$ cat config.mk
export PLATFORM = ihp-sg13g2
export DESIGN_NAME = hazard_controller
export DESIGN_NICKNAME = d
export VERILOG_FILES = /design/src/rtl/hazard_pkg.sv /design/src/rtl/sat_counter.sv /design/src/rtl/hazard_controller.sv
export SDC_FILE = /design/constraint.sdc
export NUM_CORES = 1
export LEC_CHECK = 0
export ABC_AREA = 1
export BUFFER_PORTS_ARGS = -buffer_cell sg13g2_buf_4
export CORE_ASPECT_RATIO = 0.6
export CORE_UTILIZATION = 43
export DETAILED_ROUTE_END_ITERATION = 8
export GPL_ROUTABILITY_DRIVEN = 0
export PLACE_DENSITY = 0.67
export SETUP_SLACK_MARGIN = 0.1
export SLEW_MARGIN = 30
export SYNTH_ARGS = -nofsm -noshare
export SYNTH_HDL_FRONTEND = slang
export SYNTH_SLANG_ARGS = --single-unit
$ cat constraint.sdc
create_clock -name i_clk -period 1.7 [get_ports i_clk]
set_input_delay 0 -clock i_clk [delete_from_list [all_inputs] [get_ports i_clk]]
set_output_delay 0 -clock i_clk [all_outputs]
set_load 0.01 [all_outputs]
$ cat src/rtl/hazard_pkg.sv
// Shared FSM state encodings and the default mul/div watchdog limit for the hazard controller.
package hazard_pkg;

    localparam int MD_TIMEOUT_DEFAULT = 64;

    typedef enum logic [1:0] {
        ST_RUN     = 2'b00,
        ST_MD_WAIT = 2'b01
    } state_e;

endpackage

$ cat src/rtl/sat_counter.sv
// Up-counter that sticks at all-ones; synchronous clear has priority over increment.
module sat_counter #(
    parameter int WIDTH = 8
) (
    input  logic             i_clk,
    input  logic             i_rst_n,
    input  logic             i_clear,
    input  logic             i_inc,
    output logic [WIDTH-1:0] o_count
);

    logic [WIDTH-1:0] count_q;
    logic [WIDTH-1:0] count_d;

    always_comb begin
        count_d = count_q;
        if (i_clear) begin
            count_d = '0;
        end else if (i_inc && (count_q != {WIDTH{1'b1}})) begin
            count_d = count_q + 1'b1;
        end
    end

    always_ff @(posedge i_clk) begin
        if (!i_rst_n) begin
            count_q <= '0;
        end else begin
            count_q <= count_d;
        end
    end

    assign o_count = count_q;

endmodule

$ cat src/rtl/hazard_controller.sv
// Pipeline hazard control: load-use stall, branch flush and multi-cycle mul/div wait with watchdog.
// Outputs are combinational from state and inputs; stall/flush decisions take effect the same cycle.
module hazard_controller
    import hazard_pkg::*;
#(
    parameter int MD_TIMEOUT = MD_TIMEOUT_DEFAULT,
    parameter int CNT_W      = 32
) (
    input  logic             i_clk,
    input  logic             i_rst_n,
    input  logic [4:0]       i_if_id_rs1,
    input  logic [4:0]       i_if_id_rs2,
    input  logic             i_if_id_uses_rs1,
    input  logic             i_if_id_uses_rs2,
    input  logic [4:0]       i_id_ex_rd,
    input  logic             i_id_ex_mem_read,
    input  logic             i_id_ex_md_op,
    input  logic             i_md_done,
    input  logic             i_ex_branch_taken,
    output logic             o_pc_write,
    output logic             o_if_id_write,
    output logic             o_if_id_flush,
    output logic             o_id_ex_flush,
    output logic             o_id_ex_hold,
    output logic             o_ex_mem_bubble,
    output logic             o_md_start,
    output logic             o_md_timeout,
    output logic [1:0]       o_state,
    output logic [CNT_W-1:0] o_stall_cycles
);

    localparam int WD_W = $clog2(MD_TIMEOUT) + 1;

    state_e          state_q;
    state_e          state_d;
    logic            tmo_q;
    logic            tmo_set;
    logic            wd_clear;
    logic            wd_inc;
    logic [WD_W-1:0] wd_cnt;
    logic            wd_expired;
    logic            load_use;

    assign load_use = i_id_ex_mem_read && (i_id_ex_rd != 5'd0) &&
                      ((i_if_id_uses_rs1 && (i_id_ex_rd == i_if_id_rs1)) ||
                       (i_if_id_uses_rs2 && (i_id_ex_rd == i_if_id_rs2)));

    // Last permitted wait cycle: it behaves like a done cycle.
    assign wd_expired = (wd_cnt == WD_W'(MD_TIMEOUT - 1));

    always_comb begin
        state_d         = state_q;
        o_pc_write      = 1'b1;
        o_if_id_write   = 1'b1;
        o_if_id_flush   = 1'b0;
        o_id_ex_flush   = 1'b0;
        o_id_ex_hold    = 1'b0;
        o_ex_mem_bubble = 1'b0;
        o_md_start      = 1'b0;
        wd_clear        = 1'b0;
        wd_inc          = 1'b0;
        tmo_set         = 1'b0;
        case (state_q)
            ST_RUN: begin
                if (i_ex_branch_taken) begin
                    o_if_id_flush = 1'b1;
                    o_id_ex_flush = 1'b1;
                end else if (i_id_ex_md_op) begin
                    o_md_start      = 1'b1;
                    o_pc_write      = 1'b0;
                    o_if_id_write   = 1'b0;
                    o_id_ex_hold    = 1'b1;
                    o_ex_mem_bubble = 1'b1;
                    wd_clear        = 1'b1;
                    state_d         = ST_MD_WAIT;
                end else if (load_use) begin
                    o_pc_write    = 1'b0;
                    o_if_id_write = 1'b0;
                    o_id_ex_flush = 1'b1;
                end
            end
            ST_MD_WAIT: begin
                if (i_md_done || wd_expired) begin
                    tmo_set = !i_md_done;
                    state_d = ST_RUN;
                end else begin
                    o_pc_write      = 1'b0;
                    o_if_id_write   = 1'b0;
                    o_id_ex_hold    = 1'b1;
                    o_ex_mem_bubble = 1'b1;
                    wd_inc          = 1'b1;
                end
            end
            default: state_d = ST_RUN;
        endcase
        if (!i_rst_n) begin
            o_pc_write      = 1'b1;
            o_if_id_write   = 1'b1;
            o_if_id_flush   = 1'b0;
            o_id_ex_flush   = 1'b0;
            o_id_ex_hold    = 1'b0;
            o_ex_mem_bubble = 1'b0;
            o_md_start      = 1'b0;
        end
    end

    always_ff @(posedge i_clk) begin
        if (!i_rst_n) begin
            state_q <= ST_RUN;
            tmo_q   <= 1'b0;
        end else begin
            state_q <= state_d;
            tmo_q   <= tmo_q | tmo_set;
        end
    end

    sat_counter #(.WIDTH(WD_W)) u_watchdog (
        .i_clk   (i_clk),
        .i_rst_n (i_rst_n),
        .i_clear (wd_clear),
        .i_inc   (wd_inc),
        .o_count (wd_cnt)
    );

    sat_counter #(.WIDTH(CNT_W)) u_stall_cnt (
        .i_clk   (i_clk),
        .i_rst_n (i_rst_n),
        .i_clear (1'b0),
        .i_inc   (!o_pc_write),
        .o_count (o_stall_cycles)
    );

    assign o_state      = state_q;
    assign o_md_timeout = tmo_q;

endmodule

$ cat ihp-sg13g2_excerpts/config.mk
# Some lines of ihp-sg13g2/config.mk
# The design's config.mk overrides what is set with ?=.
export DONT_USE_CELLS += \
sg13g2_lgcp_1 \
sg13g2_sighold \
sg13g2_slgcp_1 \
sg13g2_dfrbp_2
export MIN_ROUTING_LAYER    ?= Metal2
export MAX_ROUTING_LAYER    ?= Metal5
$ cat ihp-sg13g2_excerpts/tech.lef
# Some lines of ihp-sg13g2/lef/sg13g2_tech.lef
LAYER Metal2
  TYPE ROUTING ;
  DIRECTION VERTICAL ;
  PITCH 0.48 ;
  WIDTH 0.20 ;
END Metal2
LAYER Metal3
  TYPE ROUTING ;
  DIRECTION HORIZONTAL ;
  PITCH 0.42 ;
  WIDTH 0.20 ;
END Metal3
LAYER Metal4
  TYPE ROUTING ;
  DIRECTION VERTICAL ;
  PITCH 0.48 ;
  WIDTH 0.20 ;
END Metal4
LAYER Metal5
  TYPE ROUTING ;
  DIRECTION HORIZONTAL ;
  PITCH 0.42 ;
  WIDTH 0.20 ;
END Metal5
# Some lines of ihp-sg13g2/lef/sg13g2_stdcell.lef
SITE CoreSite
  CLASS CORE ;
  SIZE 0.48 BY 3.78 ;
END CoreSite
$ cat ihp-sg13g2_excerpts/setRC.tcl
# Some lines of ihp-sg13g2/setRC.tcl
# Resistance in kohm and capacitance in pF, per um of wire. Final timing uses extracted values instead.
set_layer_rc -layer Metal2 -resistance 2.53519E-03 -capacitance 1.69121E-04
set_layer_rc -layer Metal3 -resistance 1.54329E-03 -capacitance 1.82832E-04
set_layer_rc -layer Metal4 -resistance 6.31424E-04 -capacitance 1.66454E-04
set_layer_rc -layer Metal5 -resistance 6.84051E-04 -capacitance 8.57431E-05
set_wire_rc -signal -resistance 2.07259E-03 -capacitance 1.73072E-04
set_wire_rc -clock -resistance 2.48603E-03 -capacitance 1.44812E-04
$ cat ihp-sg13g2_excerpts/cells.lib
/* Parts of the Liberty data used for synthesis and timing (excerpt, values as in the source). It
   holds, for a selection of cell families, the type with the most total area after synthesis of the
   first run. It also covers part of the worst setup path after layout of the first run. Delay
   tables are given for some arcs of that path. Everything else is left out. */
/* ihp-sg13g2/lib/sg13g2_stdcell_typ_1p20V_25C.lib */
library (sg13g2_stdcell_typ_1p20V_25C) {
  delay_model : table_lookup;
  capacitive_load_unit (1,pf);
  leakage_power_unit : "1pW";
  time_unit : "1ns";
  voltage_unit : "1V";
  input_threshold_pct_fall : 50;
  input_threshold_pct_rise : 50;
  nom_temperature : 25;
  nom_voltage : 1.2;
  output_threshold_pct_fall : 50;
  output_threshold_pct_rise : 50;
  slew_lower_threshold_pct_fall : 20;
  slew_lower_threshold_pct_rise : 20;
  slew_upper_threshold_pct_fall : 80;
  slew_upper_threshold_pct_rise : 80;
  operating_conditions (sg13g2_stdcell_typ_1p20V_25C) {
    process : 1;
    temperature : 25;
    voltage : 1.2;
  }
  lu_table_template (TIMING_DELAY_7x7ds1) {
    variable_1 : input_net_transition;
    variable_2 : total_output_net_capacitance;
  }
  cell (sg13g2_buf_2) {
    area : 9.072;
    pin (X) {
      direction : "output";
      function : "A";
      max_capacitance : 0.6;
      timing () {
        related_pin : "A";
        timing_sense : positive_unate;
        timing_type : combinational;
        cell_rise (TIMING_DELAY_7x7ds1) {
          index_1 ("0.0186, 0.0966, 0.174, 0.3294, 0.6408, 1.263, 2.5074");
          index_2 ("0.001, 0.0468, 0.078, 0.1296, 0.216, 0.36, 0.6");
          values ( \
            "0.0560683, 0.126202, 0.169967, 0.241918, 0.362315, 0.562233, 0.895548", \
            "0.0935084, 0.164723, 0.20844, 0.280341, 0.400506, 0.601202, 0.934418", \
            "0.117733, 0.190429, 0.234213, 0.306203, 0.42641, 0.626761, 0.960431", \
            "0.152792, 0.229717, 0.272788, 0.344359, 0.46425, 0.664215, 0.997503", \
            "0.200937, 0.287749, 0.330368, 0.401223, 0.520785, 0.719891, 1.05289", \
            "0.26609, 0.368462, 0.411913, 0.48229, 0.601108, 0.800279, 1.13212", \
            "0.354724, 0.48041, 0.528316, 0.600564, 0.719995, 0.917843, 1.24889" \
          );
        }
      }
    }
    pin (A) {
      direction : "input";
      capacitance : 0.00261926;
      rise_capacitance : 0.002663;
      fall_capacitance : 0.00257552;
    }
  }
  cell (sg13g2_dfrbpq_1) {
    area : 48.9888;
    cell_leakage_power : 510.516;
    pin (Q) {
      direction : "output";
      function : "IQ";
      max_capacitance : 0.3;
    }
    pin (CLK) {
      direction : "input";
      capacitance : 0.00276968;
      rise_capacitance : 0.00296935;
      fall_capacitance : 0.00253673;
    }
    pin (D) {
      direction : "input";
      capacitance : 0.00141962;
      rise_capacitance : 0.00140953;
      fall_capacitance : 0.00142972;
    }
    pin (RESET_B) {
      direction : "input";
      capacitance : 0.00508666;
      rise_capacitance : 0.00509659;
      fall_capacitance : 0.00507838;
    }
    ff (IQ,IQN) {
      clear : "RESET_B'";
      clocked_on : "CLK";
      next_state : "D";
    }
  }
  cell (sg13g2_nand2_1) {
    area : 7.2576;
    cell_leakage_power : 81.2456;
    pin (Y) {
      direction : "output";
      function : "!(A*B)";
      max_capacitance : 0.3;
    }
    pin (A) {
      direction : "input";
      capacitance : 0.00288593;
      rise_capacitance : 0.00292764;
      fall_capacitance : 0.00284422;
    }
    pin (B) {
      direction : "input";
      capacitance : 0.00297812;
      rise_capacitance : 0.00309603;
      fall_capacitance : 0.0028602;
    }
  }
  cell (sg13g2_nor2_1) {
    area : 7.2576;
    cell_leakage_power : 82.9235;
    pin (Y) {
      direction : "output";
      function : "!(A+B)";
      max_capacitance : 0.3;
    }
    pin (A) {
      direction : "input";
      capacitance : 0.00304068;
      rise_capacitance : 0.00301218;
      fall_capacitance : 0.00306918;
    }
    pin (B) {
      direction : "input";
      capacitance : 0.00291906;
      rise_capacitance : 0.00299277;
      fall_capacitance : 0.00284534;
    }
  }
  cell (sg13g2_nor3_2) {
    area : 16.3296;
    pin (Y) {
      direction : "output";
      function : "!(A+B+C)";
      max_capacitance : 0.6;
      timing () {
        related_pin : "A";
        timing_sense : negative_unate;
        timing_type : combinational;
        cell_rise (TIMING_DELAY_7x7ds1) {
          index_1 ("0.0186, 0.0966, 0.174, 0.3294, 0.6408, 1.263, 2.5074");
          index_2 ("0.001, 0.0468, 0.078, 0.1296, 0.216, 0.36, 0.6");
          values ( \
            "0.0698204, 0.274513, 0.411829, 0.638429, 1.01783, 1.65016, 2.70379", \
            "0.0948904, 0.301871, 0.439684, 0.66699, 1.04692, 1.67923, 2.73304", \
            "0.109775, 0.323608, 0.461461, 0.688967, 1.06903, 1.70201, 2.75691", \
            "0.128533, 0.362803, 0.502901, 0.731004, 1.11134, 1.74478, 2.79978", \
            "0.149125, 0.428172, 0.57874, 0.814054, 1.19694, 1.83053, 2.88534", \
            "0.168562, 0.527175, 0.698296, 0.957682, 1.35908, 2.00138, 3.05584", \
            "0.199321, 0.666973, 0.881741, 1.18385, 1.63132, 2.31513, 3.39595" \
          );
        }
      }
    }
    pin (A) {
      direction : "input";
      capacitance : 0.00575969;
      rise_capacitance : 0.00569391;
      fall_capacitance : 0.00582547;
    }
    pin (B) {
      direction : "input";
      capacitance : 0.0057518;
      rise_capacitance : 0.00575015;
      fall_capacitance : 0.00575344;
    }
    pin (C) {
      direction : "input";
      capacitance : 0.00557185;
      rise_capacitance : 0.00574315;
      fall_capacitance : 0.00540054;
    }
  }
}
# After elaboration in Yosys (flattened, before gate mapping)
# Index checks and enable logic that the tools add are counted.
[classes]
n_addsub = 2
shifts = 0
eq_ne = 9
muxes = 28
magnitude_cmp = 0
n_reduce_logical = 14
n_bitwise = 2
mul = 0
div = 0
[op_table]
columns = ["cell", "n"]
rows = [
  ["32-bit by 1-bit adder with 32-bit output (second input constant)", 1],
  ["32-bit inequality test (second input constant)", 1],
  ["1-bit two-way mux", 22],
  ["5-bit == test", 2],
  ["7-bit by 1-bit adder with 7-bit output (second input constant)", 1],
  ["7-bit by 6-bit == test with 1-bit output (second input constant)", 1],
  ["7-bit inequality test (second input constant)", 1],
  ["1-bit logical AND", 6],
  ["2-bit two-way mux", 3],
  ["2-bit inequality test (second input constant)", 3],
  ["5-bit nonzero test", 1],
  ["1-bit case mux with 2 select lines", 2],
  ["2-bit case mux with 2 select lines", 1],
  ["3-bit AND reduction", 1],
  ["2-bit by 1-bit == test with 1-bit output (second input constant)", 1],
  ["1-bit logical NOT", 2],
  ["2-bit logical NOT", 1],
  ["1-bit logical OR", 2],
  ["2-bit OR reduction", 1],
  ["1-bit inverter", 1],
  ["1-bit bitwise OR", 1],
]
[totals]
ff_bits = 42
ram_bits = 0
romBits = 0
input_bits = 23
latch_bits = 0
memories = 0
elab_cells = 59

# Logic depth before layout (Yosys ltp)
# Gate-level depths: netlist of the first run.
[depth]
word_depth = 11
mapped_depth = 15
ltp_nobuf = 14

# By module
# A second synthesis of the first run with hierarchy kept.
[hier_totals]
hier_cells = 382
hier_area_um2 = 4915.2
[by_module_without_submodules]
columns = ["module", "area_per_inst_um2", "n_inst", "cells_each"]
rows = [
  ["sat_counter (u_stall_cnt)", 3534.5, 1, 261],
  ["hazard_controller", 698.5, 1, 75],
  ["sat_counter (u_watchdog)", 682.2, 1, 46],
]

# Least setup slack after synthesis of the first run
# OpenSTA, ideal clock, no wires.
[synth_path]
path_kind = "register -> register"
startpoint = "register u_stall_cnt.count_q[0] (netlist: u_stall_cnt.o_count[0])"
endpoint = "register u_stall_cnt.count_q[2] (netlist: u_stall_cnt.o_count[2])"
period_less_slack_ps = 1324
arrival_ps = 1198
slack_ps = 376
path_buffers = 2
path_stages_with_launch = 14
required_ps = 1574
path_cell_list = "dfrbpq_1 nand2_2 nor3_2 nand2_2 inv_2 nand2_2 nor3_2 nand3b_1 nand2_2 buf_8 buf_8 nor2_1 nor2_1 nor3_1"
[synth_between]
elab_chain_cells = 2
word_cells_on_any_way = 3
classes_between = "add/sub (1); eq/ne (1); reduce/logical (1)"
[synth_lines]
columns = ["item", "line", "text"]
rows = [
  ["start: declaration", "sat_counter.sv:12", "logic [WIDTH-1:0] count_q;"],
  ["start signal: assignment", "sat_counter.sv:28", "count_q <= count_d;"],
  ["branches (longest 2 deep; another with 32-bit by 1-bit adder with 32-bit output)", "n/a", ""],
]
# Several ways; the timed one is not identified.
# A chain may end at the register's enable or synchronous reset.

# Final worst setup path of the first run
[layout_path]
startpoint = "register u_stall_cnt.count_q[0] (netlist: u_stall_cnt.o_count[0])"
endpoint = "register u_stall_cnt.count_q[18] (netlist: u_stall_cnt.o_count[18])"
# Same word-level chain as after synthesis.

# Use of the excerpt's cells after synthesis of the first run
[synth_cell_usage]
columns = ["lib_cell", "n", "area_um2"]
rows = [
  ["dfrbpq_1", 41, 2008.5],
  ["nand2_1", 62, 450.0],
  ["nor2_1", 49, 355.6],
  ["nor3_2", 8, 130.6],
  ["buf_2", 2, 18.1],
  ["other types (22)", 159, 1395.3],
  ["all cells", 321, 4358.2],
]

# Cell delays on the worst setup path of the routed design of the first run
# With extracted wires. A load is pins plus wire; the timer also models wire resistance, so a delay can differ from the table's value at that load.
[layout_path_start]
path_kind = "register -> register"
launch_clock_arrival_ns = 0.2299
[layout_path_arcs]
columns = ["lib_cell", "arc", "edges", "input_wire_delay_ns", "in_slew_ns", "output_load_pF", "arc_delay_ns"]
rows = [
  ["dfrbpq_2", "CLK->Q", "rise->rise", 0.0000, 0.0437, 0.0127, 0.1979],
  ["nand2_2", "B->Y", "rise->fall", 0.0001, 0.0395, 0.0132, 0.0674],
  ["nor3_2", "B->Y", "fall->rise", 0.0001, 0.0532, 0.0136, 0.1323],
  ["buf_2", "A->X", "rise->rise", 0.0002, 0.1182, 0.0244, 0.1368],
  ["nand4_1", "A->Y", "rise->fall", 0.0004, 0.0617, 0.0133, 0.1723],
  ["nor3_2", "A->Y", "fall->rise", 0.0003, 0.1774, 0.0108, 0.1559],
  ["nand3_1", "C->Y", "rise->fall", 0.0001, 0.1089, 0.0110, 0.1489],
  ["buf_1", "A->X", "fall->fall", 0.0000, 0.1164, 0.0087, 0.1101],
  ["nor3_1", "B->Y", "fall->rise", 0.0001, 0.0383, 0.0034, 0.0994],
  ["nor2_1", "B->Y", "rise->fall", 0.0000, 0.0853, 0.0045, 0.0514],
  ["nor2_1", "A->Y", "fall->rise", 0.0000, 0.0373, 0.0082, 0.0906],
]
[layout_path_end]
arrival_ns = 1.5943
required_ns = 1.7979
slack_ns = 0.2036

==> results of run 1 <==
report_power, final:
group | switching (mW) | internal, mW
registers | 0.00252 | 1.31
clock network | 0.230 | 0.207
logic | 0.0723 | 0.0722
what timing repair did:
item / in CTS / in global routing
gates resized for setup: 1 / 15
hold buffers: 1 / 0
pin swaps: 0 / 9
setup endpoints to repair: 4 / 30
endpoints found under the hold margin: 1 / 0
setup buffers: 0 / 21
flip-flops by register name, indices dropped and copies added (netlist names):
| name | cells |
|---|---|
| u_stall_cnt.o_count | 32 |
| o_state | 1 |
| o_md_timeout | 1 |
| u_watchdog.o_count | 7 |
cell type report:
| cell class | count | area, µm² |
|---|---|---|
| Fill cell | 533 | 3860 |
| Sequential cell | 41 | 2020 |
| Multi-Input combinational cell | 224 | 1980 |
| Timing Repair Buffer | 95 | 1210 |
| Tie cell | 42 | 305 |
| Inverter | 44 | 249 |
| Clock buffer | 9 | 131 |
| Clock inverter | 7 | 38.1 |
through the flow:
step	setup slack [ns]	cell area (µm²)	power (mW)
2_1_floorplan	0.376	4650	1.40
3_3_place_gp	0.184	5530	1.45
3_5_place_dp	0.102	5530	1.45
4_1_cts	0.117	5720	1.89
5_1_grt	0.0682	5930	1.96
6_report	0.204	5930	1.89
synth_stat cells:
cell type,count
nor2b_1,13
a21oi_1,19
nand4_1,4
nor4_1,1
a21oi_2,1
tielo,1
dfrbpq_1,41
inv_2,3
buf_4,1
nand2_2,5
nand2b_1,8
nand3b_1,1
inv_1,41
nand2_1,62
nor3_1,18
buf_1,5
nor3_2,8
o21ai_1,6
nor2b_2,1
nor2_1,49
xnor2_1,4
nor2_2,3
tiehi,1
buf_2,2
buf_8,2
nand3_1,16
xor2_1,5
cell families after synthesis:
group           after synthesis  share of synthesized area
simple gates                189                      0.368
flops                        41                      0.461
compound gates               26                     0.0554
other cells                   2                    0.00333
buf+inv                      54                     0.0828
xor+xnor                      9                     0.0300
layout by cell type, fill, tap and decap left out, types with 2 or more instances in the layout:
cell      synthesis  final
xor2_1            5      5
nand4_1           4      4
dfrbpq_1         41     36
nand3_1          16     16
o21ai_1           6      6
nand2_1          62     62
nor2_1           49     47
tiehi             1     41
nand2_2           5      5
xnor2_1           4      4
nand2b_1          8      8
nor3_1           18     18
inv_2             3      2
nor2b_1          13     13
inv_1            41     48
nor3_2            8      8
dfrbpq_2          0      5
a21oi_1          19     19
nor2_2            3      5
buf_1             5     26
buf_8             2      3
buf_4             1     73
worst max-delay path, stage by stage, from the launching register on:
cell and delay [ns]:
dfrbpq_2 0.20, nand2_2 0.07, nor3_2 0.13, buf_2 0.14, nand4_1 0.17, nor3_2 0.16, nand3_1 0.15, buf_1 0.11
nor3_1 0.10, nor2_1 0.05, nor2_1 0.09
how the worst max path moves through the flow:
stage,from,end,slack (ns),depth (start not counted)
3_5_place_dp,u_stall_cnt.o_count[6],u_stall_cnt.o_count[11],0.10,12
5_1_grt,u_stall_cnt.o_count[6],u_stall_cnt.o_count[11],0.07,12
3_3_place_gp,u_stall_cnt.o_count[0],u_stall_cnt.o_count[22],0.18,11
4_1_cts,u_stall_cnt.o_count[6],u_stall_cnt.o_count[25],0.12,14
6_report,u_stall_cnt.o_count[0],u_stall_cnt.o_count[18],0.20,10
2_1_floorplan,u_stall_cnt.o_count[0],u_stall_cnt.o_count[2],0.38,13
per-layer routing:
layer   vias to the layer above  global-route usage  part of all wire
Metal1                     1269                   -                 -
Metal2                      966               0.158              0.53
Metal3                       24               0.115              0.46
Metal4                        0                   0             0.013
Metal5                        -                   0                 0
==> summary.md, run 1 <==
| Metric | Value |
|---|---|
| # IOs | 65 |
| Area contributors post-synth | dfrbpq_1 46%, nand2_1 10%, nor2_1 8.2% |
| Worst reg-to-reg path cell count | 10 |
| FF-to-FF Start | u_stall_cnt.o_count[0] |
| Hold path endpoint | o_md_timeout |
| Wl on Metal2 | 4.68 mm |
| Initial DRC count | 96 |
| Chip Width | 165 µm |
| Yosys reg bits | 41 |
| Peak fanout along the critical path | 5 |
| WL/cell | 19.3 µm |
| DR vias | 2259 |
| Worst skew pair latency | 0.23 ns |
| Layout cell share with drive strength beyond 1 | 0.227 |
| Final-stage net count | 480 |
| Min-delay src | i_md_done |
| Max-fanout violation count | 0 |
| CP Data Arrival Time | 1.59 ns |
| Final setup fails | 0 |
| Post-Place Cells | 424 |
| Post-synthesis cell count | 321 |
| Largest net degree at the start of global routing | 9 |
| Clock slew at reported path FFs | 0.04 ns |
| Unrepaired setup endpoints after global routing | yes |
| Post-synth top area cell | dfrbpq_1 |
| Power per standard cell area | 319 nW/µm² |
| DRC Markers | 0 |
| Seq/Total Area, Yosys | 0.461 |
| Estimated wirelength of the detail-placed design | 7.25 mm |
| Hold WC Path Type | in2reg |
| Starting density of the core | 0.445 |
| Critical Path RT | 1.80 ns |
| Tap Cells | 0 |
| Max Cap Viol | 0 |
| Tightest Pin Transition | 0.213 ns |
| H-tree depth | 3 |
| Distinct cells, synth | 27 |
| CTS buffer count | 9 |
| Die Y | 113 µm |
| DR pass1 iterations | 4 |
| Row count | 20 |
| Vias per cell | 4.89 |
| Initial antenna violation count | 0 |
| Relative slew margins | 0.915 |
| CTS tree | done |
| Crit share post-route | 0.880 |
| CP endpoint kind | flip-flop |
| First-pass GRT wire length | 14.0 mm |
| Type of the worst setup path | reg2reg |
| CTS Root Cell | buf_4 |
| Final core occ | 0.606 |
| Reg-to-reg endpoint | u_stall_cnt.o_count[18] |
| Drt total wl | 8.90 mm |
| Slew Limit Fails | 0 |
| Worst Hold Slack | 0.0470 ns |
| Top cell type's share of synthesized area | 0.461 |
| R2R Setup Slk | 0.20 ns |
| Yosys warns | 1 |
| Status | finished clean |
| Deepest clock path buffer count | 2 |
| Fmax | 668 MHz |
| Synth Cell Area | 4360 µm² |
| Number of global-route vias before repair | 2396 |
| Final ANT Viol Nets | 0 |
| Congestion Overflow GR | 0 |
| Final Non-Filler Cells | 462 |
| Core Footprint | 9800 µm² |
| Worst Clk Skew | 0.00356 ns |
| Static Leak | 275 nW |
| Hold path depth | 4 |
| Mean Syn Cell Area | 13.6 µm² |
| Final Hold Vio Count | 0 |
| Port Buffers | 63 |
| Ant. Diodes | 0 |
| Fin crit period | 1.50 ns |
| Metal4 wire length | 114 µm |
| Metal3 wire len | 4.11 mm |
| Clk sinks | 41 |
| Peak VDD IR | 5.22 mV |
| Overall Global Routing Usage | 0.0670 |
| Sum Neg Setup Slack | 0 ns |
| Die area | 18600 µm² |
| CP startpoint kind | flip-flop |
| Layout area overhead | 36.2% |
No activity file was read; power rests on OpenSTA's default activity.
==> run 2: changes to the inputs <==
--- a/config.mk
+++ b/config.mk
@@ -9,6 +9,7 @@
 export BUFFER_PORTS_ARGS = -buffer_cell sg13g2_buf_4
 export CORE_ASPECT_RATIO = 0.6
 export CORE_UTILIZATION = 43
+export CTS_CLUSTER_SIZE = 7
 export DETAILED_ROUTE_END_ITERATION = 8
 export GPL_ROUTABILITY_DRIVEN = 0
 export PLACE_DENSITY = 0.67
==> constraint.sdc (replaced) <==
create_clock -name i_clk -period 1.62 [get_ports i_clk]
set_input_delay 0 -clock i_clk [delete_from_list [all_inputs] [get_ports i_clk]]
set_output_delay 0 -clock i_clk [all_outputs]
set_load 0.01 [all_outputs]
==> run 2 against run 1 <==
Compared with the run above: count of clock-buffer cells in the layout stayed put; setup slack worse by 0.053 ns; flip-flop and latch count stayed put; non-clock buffer count is 3 higher; clock power is 5.5% higher; via count is 1.7% higher; global-route usage is 0.19 points higher; die area stayed put; core utilization is 0.11 points lower; power is 4.7% higher; critical path type unchanged; largest power group unchanged.
==> summary.md, run 2 (synthesis gave the netlist of run 1 again) <==
| Metric | Value |
|---|---|
| Status | finished clean |
| CTS tree | done |
| Layout cell share with drive strength beyond 1 | 0.228 (+0.000684) |
| # IOs | 65 (unchanged) |
| Sum Neg Setup Slack | 0 ns (unchanged) |
| First-pass GRT wire length | 14.4 mm (+3.2%) |
| Tightest Pin Transition | 0.198 ns (-0.0156 ns) |
| Relative slew margins | 0.921 (+0.00624) |
| Drt total wl | 9.28 mm (+4.2%) |
| Ant. Diodes | 0 (unchanged) |
| Initial DRC count | 82 (-15%) |
| DR vias | 2297 (+1.7%) |
| Crit share post-route | 0.907 (+0.0268) |
| Chip Width | 165 µm (unchanged) |
| CP startpoint kind | flip-flop |
| Metal4 wire length | 155 µm (+36%) |
| CP Data Arrival Time | 1.58 ns (about the same) |
| Final ANT Viol Nets | 0 (unchanged) |
| Slew Limit Fails | 0 (unchanged) |
| Wl on Metal2 | 4.88 mm (+4.4%) |
| Initial antenna violation count | 0 (unchanged) |
| Unrepaired setup endpoints after global routing | yes |
| CTS buffer count | 9 (unchanged) |
| Number of global-route vias before repair | 2395 (-0.042%) |
| Die area | 18600 µm² (unchanged) |
| Core Footprint | 9800 µm² (unchanged) |
| Crit path capture | u_stall_cnt.o_count[22] |
| Worst skew pair latency | 0.23 ns (about the same) |
| CTS Root Cell | buf_4 |
| Power per standard cell area | 334 nW/µm² (+4.8%) |
| Critical Path RT | 1.73 ns (-0.07 ns) |
| Die Y | 113 µm (unchanged) |
| Port Buffers | 63 (unchanged) |
| Starting density of the core | 0.445 (unchanged) |
| Post-route design area | 5920 µm² (-0.18%) |
| Fmax | 681 MHz (+1.8%) |
| Final-stage net count | 483 (+0.63%) |
| Overall Global Routing Usage | 0.0689 (+0.00185) |
| Metal3 wire len | 4.24 mm (+3.1%) |
| Row count | 20 (unchanged) |
| Max Cap Viol | 0 (unchanged) |
| Deepest clock path buffer count | 2 (unchanged) |
| Peak VDD IR | 7.52 mV (+44%) |
| Worst Clk Skew | 0.00747 ns (+0.00392 ns) |
| Static Leak | 270 nW (-1.8%) |
| DRC Markers | 0 (unchanged) |
| Reg-to-reg endpoint | u_stall_cnt.o_count[22] |
| WL/cell | 20.0 µm (+3.6%) |
| Max incr delay on CP | 0.20 ns (about the same) |
| FF-to-FF Start | u_stall_cnt.o_count[1] |
| H-tree depth | 3 (unchanged) |
| Hold WC Path Type | in2reg |
| CP endpoint kind | flip-flop |
| Estimated wirelength of the detail-placed design | 7.54 mm (+4.1%) |
| Crit path from | u_stall_cnt.o_count[1] |
| Dpl cell area | 5550 µm² (+0.43%) |
| Cell repeated most along the worst path | nor3_2 |
| Layout area overhead | 35.9% |
| Fin crit period | 1.47 ns (-0.0270 ns) |
| Clock slew at reported path FFs | 0.04 ns (about the same) |
| Commonest non-fill, non-tap cell in the layout | buf_4 |
| Clk sinks | 41 (unchanged) |
| Congestion Overflow GR | 0 (unchanged) |
| Tap Cells | 0 (unchanged) |
| Total Power | 1.98 mW (+4.7%) |
| Type of the worst setup path | reg2reg |
| Max reg flops | 32 (unchanged) |
| Worst reg-to-reg path cell count | 11 (+1) |
| CP max-delay cell | dfrbpq_2 |
| DR pass1 iterations | 4 (unchanged) |
| Final Hold Vio Count | 0 (unchanged) |
| Largest net degree at the start of global routing | 9 (unchanged) |
| R2R Setup Slk | 0.15 ns (-0.05 ns) |
| Max-fanout violation count | 0 (unchanged) |
| Most frequent cells in the layout | 74 x buf_4, 61 x nand2_1, 48 x inv_1 |
| Vias per cell | 4.94 (+1.0%) |
| Peak fanout along the critical path | 3 (-2) |
| Highest metal used | Metal4 |
| Final setup fails | 0 (unchanged) |
| Critical-path cell list | nand2_2 -> nor3_2 -> buf_2 -> nand4_1 -> nor3_2 -> nand3_1 -> nor3_2 -> nand2_1 -> nand2b_1 -> nand2_1 -> nor2b_1 |
==> run 2: layer usage <==
metal | global-route usage | up-vias
Metal1 | - | 1277
Metal2 | 0.161 | 979
Metal3 | 0.119 | 41
Metal4 | 0 | 0
Metal5 | 0 | -
==> run 2: worst min path at each step <==
stage                     slack [ns]                      end  depth (start not counted)         startpoint
final                           0.05             o_md_timeout                          4          i_md_done
after detailed placement        0.18  u_stall_cnt.o_count[22]                          3            i_rst_n
after global routing            0.05             o_md_timeout                          4          i_md_done
after floorplan                 0.10            o_if_id_flush                          2  i_ex_branch_taken
after CTS                       0.03             o_md_timeout                          4          i_md_done
after global placement          0.18  u_stall_cnt.o_count[22]                          3            i_rst_n
==> run 2: final cells by class <==
type,count,area [µm²]
flip-flops and latches,41,2020
fillers,552,3870
inverters,44,245
repair buffers,98,1200
clock buffers,9,131
multi-input cells,224,1990
tie cells,42,305
clock inverters,7,38.1
==> run 2: critical path: cells and delay by family, from the launching register on <==
kind | cells | cell delay (ns)
AND/OR/NAND/NOR | 10 | 1.04
flip-flops | 1 | 0.20
buffers and inverters | 1 | 0.11
==> run 2: report_power, final <==
group          internal, mW  switching [mW]  total (mW)
combinational        0.0684          0.0751       0.144
sequential             1.37         0.00306        1.37
clock                 0.217           0.243       0.461
total                  1.66           0.322        1.98
==> run 2: what timing repair did <==
action | 4_1_cts | 5_1_grt
gates resized for setup | 0 | 13
endpoints found under the setup margin | 0 | 31
setup buffers | 0 | 20
endpoints found under the hold margin | 3 | 0
hold buffers | 1 | 0
==> run 2: stage by stage <==
step	util	std cells	worst slack (ns)	hold WS (ns)
3_5_place_dp	0.567	428	0.136	0.183
5_1_grt	0.605	465	0.0424	0.0456
3_3_place_gp	0.567	428	0.126	0.178
6_report	0.605	465	0.151	0.0520
2_1_floorplan	-	361	0.296	0.100
4_1_cts	0.586	445	0.111	0.0348
==> run 3: changes to the inputs <==
--- a/config.mk
+++ b/config.mk
@@ -5,14 +5,14 @@
 export SDC_FILE = /design/constraint.sdc
 export NUM_CORES = 1
 export LEC_CHECK = 0
-export ABC_AREA = 1
+export ABC_AREA = 0
 export BUFFER_PORTS_ARGS = -buffer_cell sg13g2_buf_4
 export CORE_ASPECT_RATIO = 0.6
 export CORE_UTILIZATION = 43
 export CTS_CLUSTER_SIZE = 7
 export DETAILED_ROUTE_END_ITERATION = 8
 export GPL_ROUTABILITY_DRIVEN = 0
-export PLACE_DENSITY = 0.67
+export PLACE_DENSITY = 0.66
 export SETUP_SLACK_MARGIN = 0.1
 export SLEW_MARGIN = 30
 export SYNTH_ARGS = -nofsm -noshare
==> run 3 against run 2 <==
Compared with the run above: synthesized area is 6.4% higher; setup slack worse by 0.0064 ns; synthesized cell count is 1.2% lower; non-clock buffer count is 6 higher; final area is 7.5% higher; register-to-register slack hardly changed; highest routed layer unchanged; fmax is 0.43% lower; clock skew is 0.0037 ns lower; die area is 4.7% higher; clock power is 3% higher.
==> summary.md, run 3 <==
| Metric | Value |
|---|---|
| Fill count | 528 (-4.3%) |
| Area of the multi-input gates | 2440 µm² (+23%) |
| CP max-delay cell | nor4_2 |
| Critical Path RT | 1.74 ns (about the same) |
| CTS tree | done |
| Fmax | 678 MHz (-0.43%) |
| Yosys warns | 1 (unchanged) |
| Max incr delay on CP | 0.21 ns (about the same) |
| Most frequent cells in the layout | 74 x buf_4, 41 x tiehi, 39 x inv_1 |
| Peak fanout along the critical path | 5 (+2) |
| FF-to-FF Start | u_stall_cnt.o_count[3] |
| DR pass1 iterations | 4 (unchanged) |
| Final-stage net count | 476 (-1.4%) |
| Sum Neg Setup Slack | 0 ns (unchanged) |
| Layout area overhead | 37.4% |
| Initial antenna violation count | 0 (unchanged) |
| Hold WC Path Type | in2reg |
| Core Footprint | 10100 µm² (+3.0%) |
| Seq/Total Area, Yosys | 0.433 (-0.0278) |
| Max reg flops | 32 (unchanged) |
| Worst path top cell family by delay | simple AND/OR/NAND/NOR gates |
| R2R Setup Slk | 0.14 ns (about the same) |
| Net Sw Frac | 0.175 (+0.0126) |
| CP endpoint kind | flip-flop |
| Worst Clk Skew | 0.00379 ns (-0.00368 ns) |
| Final Hold Vio Count | 0 (unchanged) |
| Drt total wl | 10.1 mm (+8.4%) |
| Sequential Power Share | 0.682 (-0.013) |
| Total Power | 2.02 mW (+2.1%) |
| Max-fanout violation count | 0 (unchanged) |
| Congestion Overflow GR | 0 (unchanged) |
| Most common cell in the netlist | dfrbpq_1 |
| Synth Cell Area | 4640 µm² (+6.4%) |
| Initial DRC count | 156 (+90%) |
| Die area | 19500 µm² (+4.7%) |
| Power per standard cell area | 317 nW/µm² (-5.1%) |
| Peak VDD IR | 3.07 mV (-59%) |
| Crit path buffers/inverters | 3 (+2) |
| Starting density of the core | 0.460 (+0.0149) |
| CTS Root Cell | buf_4 |
| Unrepaired setup endpoints after global routing | yes |
| Wl on Metal2 | 5.38 mm (+10%) |
| Relative slew margins | 0.867 (-0.0547) |
| Post-synthesis cell count | 317 (-1.2%) |
| Post-Place Cells | 429 (+0.23%) |
| Row count | 20 (unchanged) |
| Final ANT Viol Nets | 0 (unchanged) |
| Deepest clock path buffer count | 2 (unchanged) |
| Tightest Pin Transition | 0.335 ns (+0.137 ns) |
| First-pass GRT wire length | 15.8 mm (+9.8%) |
| WL/cell | 22.0 µm (+10%) |
| Crit share post-route | 0.911 (+0.00396) |
| Yosys reg bits | 41 (unchanged) |
| DR vias | 2485 (+8.2%) |
| Clock slew at reported path FFs | 0.05 ns (about the same) |
| H-tree depth | 3 (unchanged) |
| Static Leak | 268 nW (-0.69%) |
| Int Pwr | 1.67 mW (+0.56%) |
| Primary FF master, synth | dfrbpq_1 |
| Clk pwr share | 0.235 (+0.002) |
| Post-synth top area cell | dfrbpq_1 |
| Fin crit period | 1.48 ns (+0.00641 ns) |
| Die Y | 115 µm (+2.2%) |
| Ant. Diodes | 0 (unchanged) |
| Gate power share | 0.084 (+0.011) |
| Hold path depth | 5 (+1) |
| CTS buffer count | 9 (unchanged) |
| Vias per cell | 5.43 (+9.8%) |
| Worst reg-to-reg path cell count | 9 (-2) |
| Metal4 wire length | 141 µm (-9.0%) |
| Final Non-Filler Cells | 458 (-1.5%) |
| Seq. cell area | 2020 µm² (about the same) |
| Max Cap Viol | 0 (unchanged) |
| Metal3 wire len | 4.53 mm (+6.8%) |
| Clk sinks | 41 (unchanged) |
| Type of the worst setup path | reg2reg |
| Port Buffers | 63 (unchanged) |
| # IOs | 65 (unchanged) |
| Mean Syn Cell Area | 14.6 µm² (+7.8%) |
| CP startpoint kind | flip-flop |
| Distinct cells, synth | 31 (+15%) |
| Layout cell share with drive strength beyond 1 | 0.240 (+0.0122) |
| Top cell type's share of synthesized area | 0.433 (-0.0278) |
| Number of global-route vias before repair | 2555 (+6.7%) |
| Slew Limit Fails | 0 (unchanged) |
| Estimated wirelength of the detail-placed design | 7.96 mm (+5.6%) |
| Reg-to-reg endpoint | u_stall_cnt.o_count[28] |
| CP Data Arrival Time | 1.59 ns (about the same) |
| Tap Cells | 0 (unchanged) |
| Min-delay src | i_md_done |
| Hold path endpoint | o_md_timeout |
| Status | finished clean |
| Overall Global Routing Usage | 0.0699 (+0.00103) |
| Top cells by count, synth | 41 x dfrbpq_1, 32 x inv_1, 30 x nand3_1, 30 x nor2_1, 22 x a21oi_1 |
| Worst skew pair latency | 0.23 ns (about the same) |
| Area contributors post-synth | dfrbpq_1 43%, nand3_1 5.9%, a21o_1 5.8% |
| DRC Markers | 0 (unchanged) |
| Sw Pwr | 0.354 mW (+10%) |
| Chip Width | 169 µm (+2.5%) |
| Largest net degree at the start of global routing | 9 (unchanged) |
| Critical-path cell list | nand4_1 -> nor4_2 -> buf_2 -> nand3_1 -> buf_4 -> buf_1 -> nor3_1 -> nand2_1 -> mux2_1 |
| Final setup fails | 0 (unchanged) |
| Commonest non-fill, non-tap cell in the layout | buf_4 |
[run 3: tightest hold or removal path: cells and delay by family]
family | cells | cell delay, ns
and+or+nand+nor | 2 | 0.15
buffers and inverters | 2 | 0.10
AOI/OAI and AO/OA | 1 | 0.08
[run 3: through the flow]
step                      utilization  area (µm²)  hold slack [ns]  worst slack (ns)
final                           0.631        6370            0.120             0.144
after global routing            0.631        6370            0.101            0.0916
after CTS                       0.609        6140            0.100             0.110
after detailed placement        0.587        5920            0.195            0.0727
after global placement          0.587        5920            0.194             0.140
after floorplan                     -        4930           0.0806             0.103
[run 3: timing repair]
action                     CTS  global route
setup endpoints to repair   10            33
pin swaps                    1             9
resized for setup            1            24
hold endpoints to repair     2             0
setup buffers                1            10
hold buffers                 2             0
[run 3: cell families (layout without fill, tap and decap cells)]
logic type	after synthesis	in the layout	synth area share
buf+inv	51	152	0.0685
flops	41	41	0.433
other cells	2	42	0.00313
xor+xnor	14	14	0.0438
simple gates	148	148	0.298
mux	9	9	0.0352
compound gates	52	52	0.119
[run 3: worst max path at each step]
stage,startpoint,end,cells after the start
2_1_floorplan,u_stall_cnt.o_count[1],u_stall_cnt.o_count[16],7
3_3_place_gp,u_stall_cnt.o_count[0],u_stall_cnt.o_count[16],8
3_5_place_dp,u_stall_cnt.o_count[0],u_stall_cnt.o_count[19],7
4_1_cts,u_stall_cnt.o_count[0],u_stall_cnt.o_count[10],8
5_1_grt,u_stall_cnt.o_count[3],u_stall_cnt.o_count[28],9
6_report,u_stall_cnt.o_count[3],u_stall_cnt.o_count[28],9
[run 3: routing by layer]
layer / part of all wire / vias to the layer above / track usage
Metal1: - / 1363 / -
Metal2: 0.54 / 1083 / 0.166
Metal3: 0.45 / 39 / 0.118
Metal4: 0.014 / 0 / 0
Metal5: 0 / - / 0
[run 3: layout make-up]
cell class / count / share of cell area
clock buffer: 9 / 0.0205
clock inverter: 7 / 0.00598
inverter: 32 / 0.0273
multi-input combinational: 223 / 0.384
sequential: 41 / 0.316
tie: 42 / 0.0478
timing repair buffer: 104 / 0.198
[run 3: power groups by stage]
stage | sequential, mW | clock (mW) | combinational (mW)
3_3_place_gp | 1.40 | 0 | 0.156
3_5_place_dp | 1.40 | 0 | 0.157
5_1_grt | 1.37 | 0.539 | 0.188
6_report | 1.38 | 0.474 | 0.169
4_1_cts | 1.38 | 0.495 | 0.161
2_1_floorplan | 1.40 | 0 | 0.0780
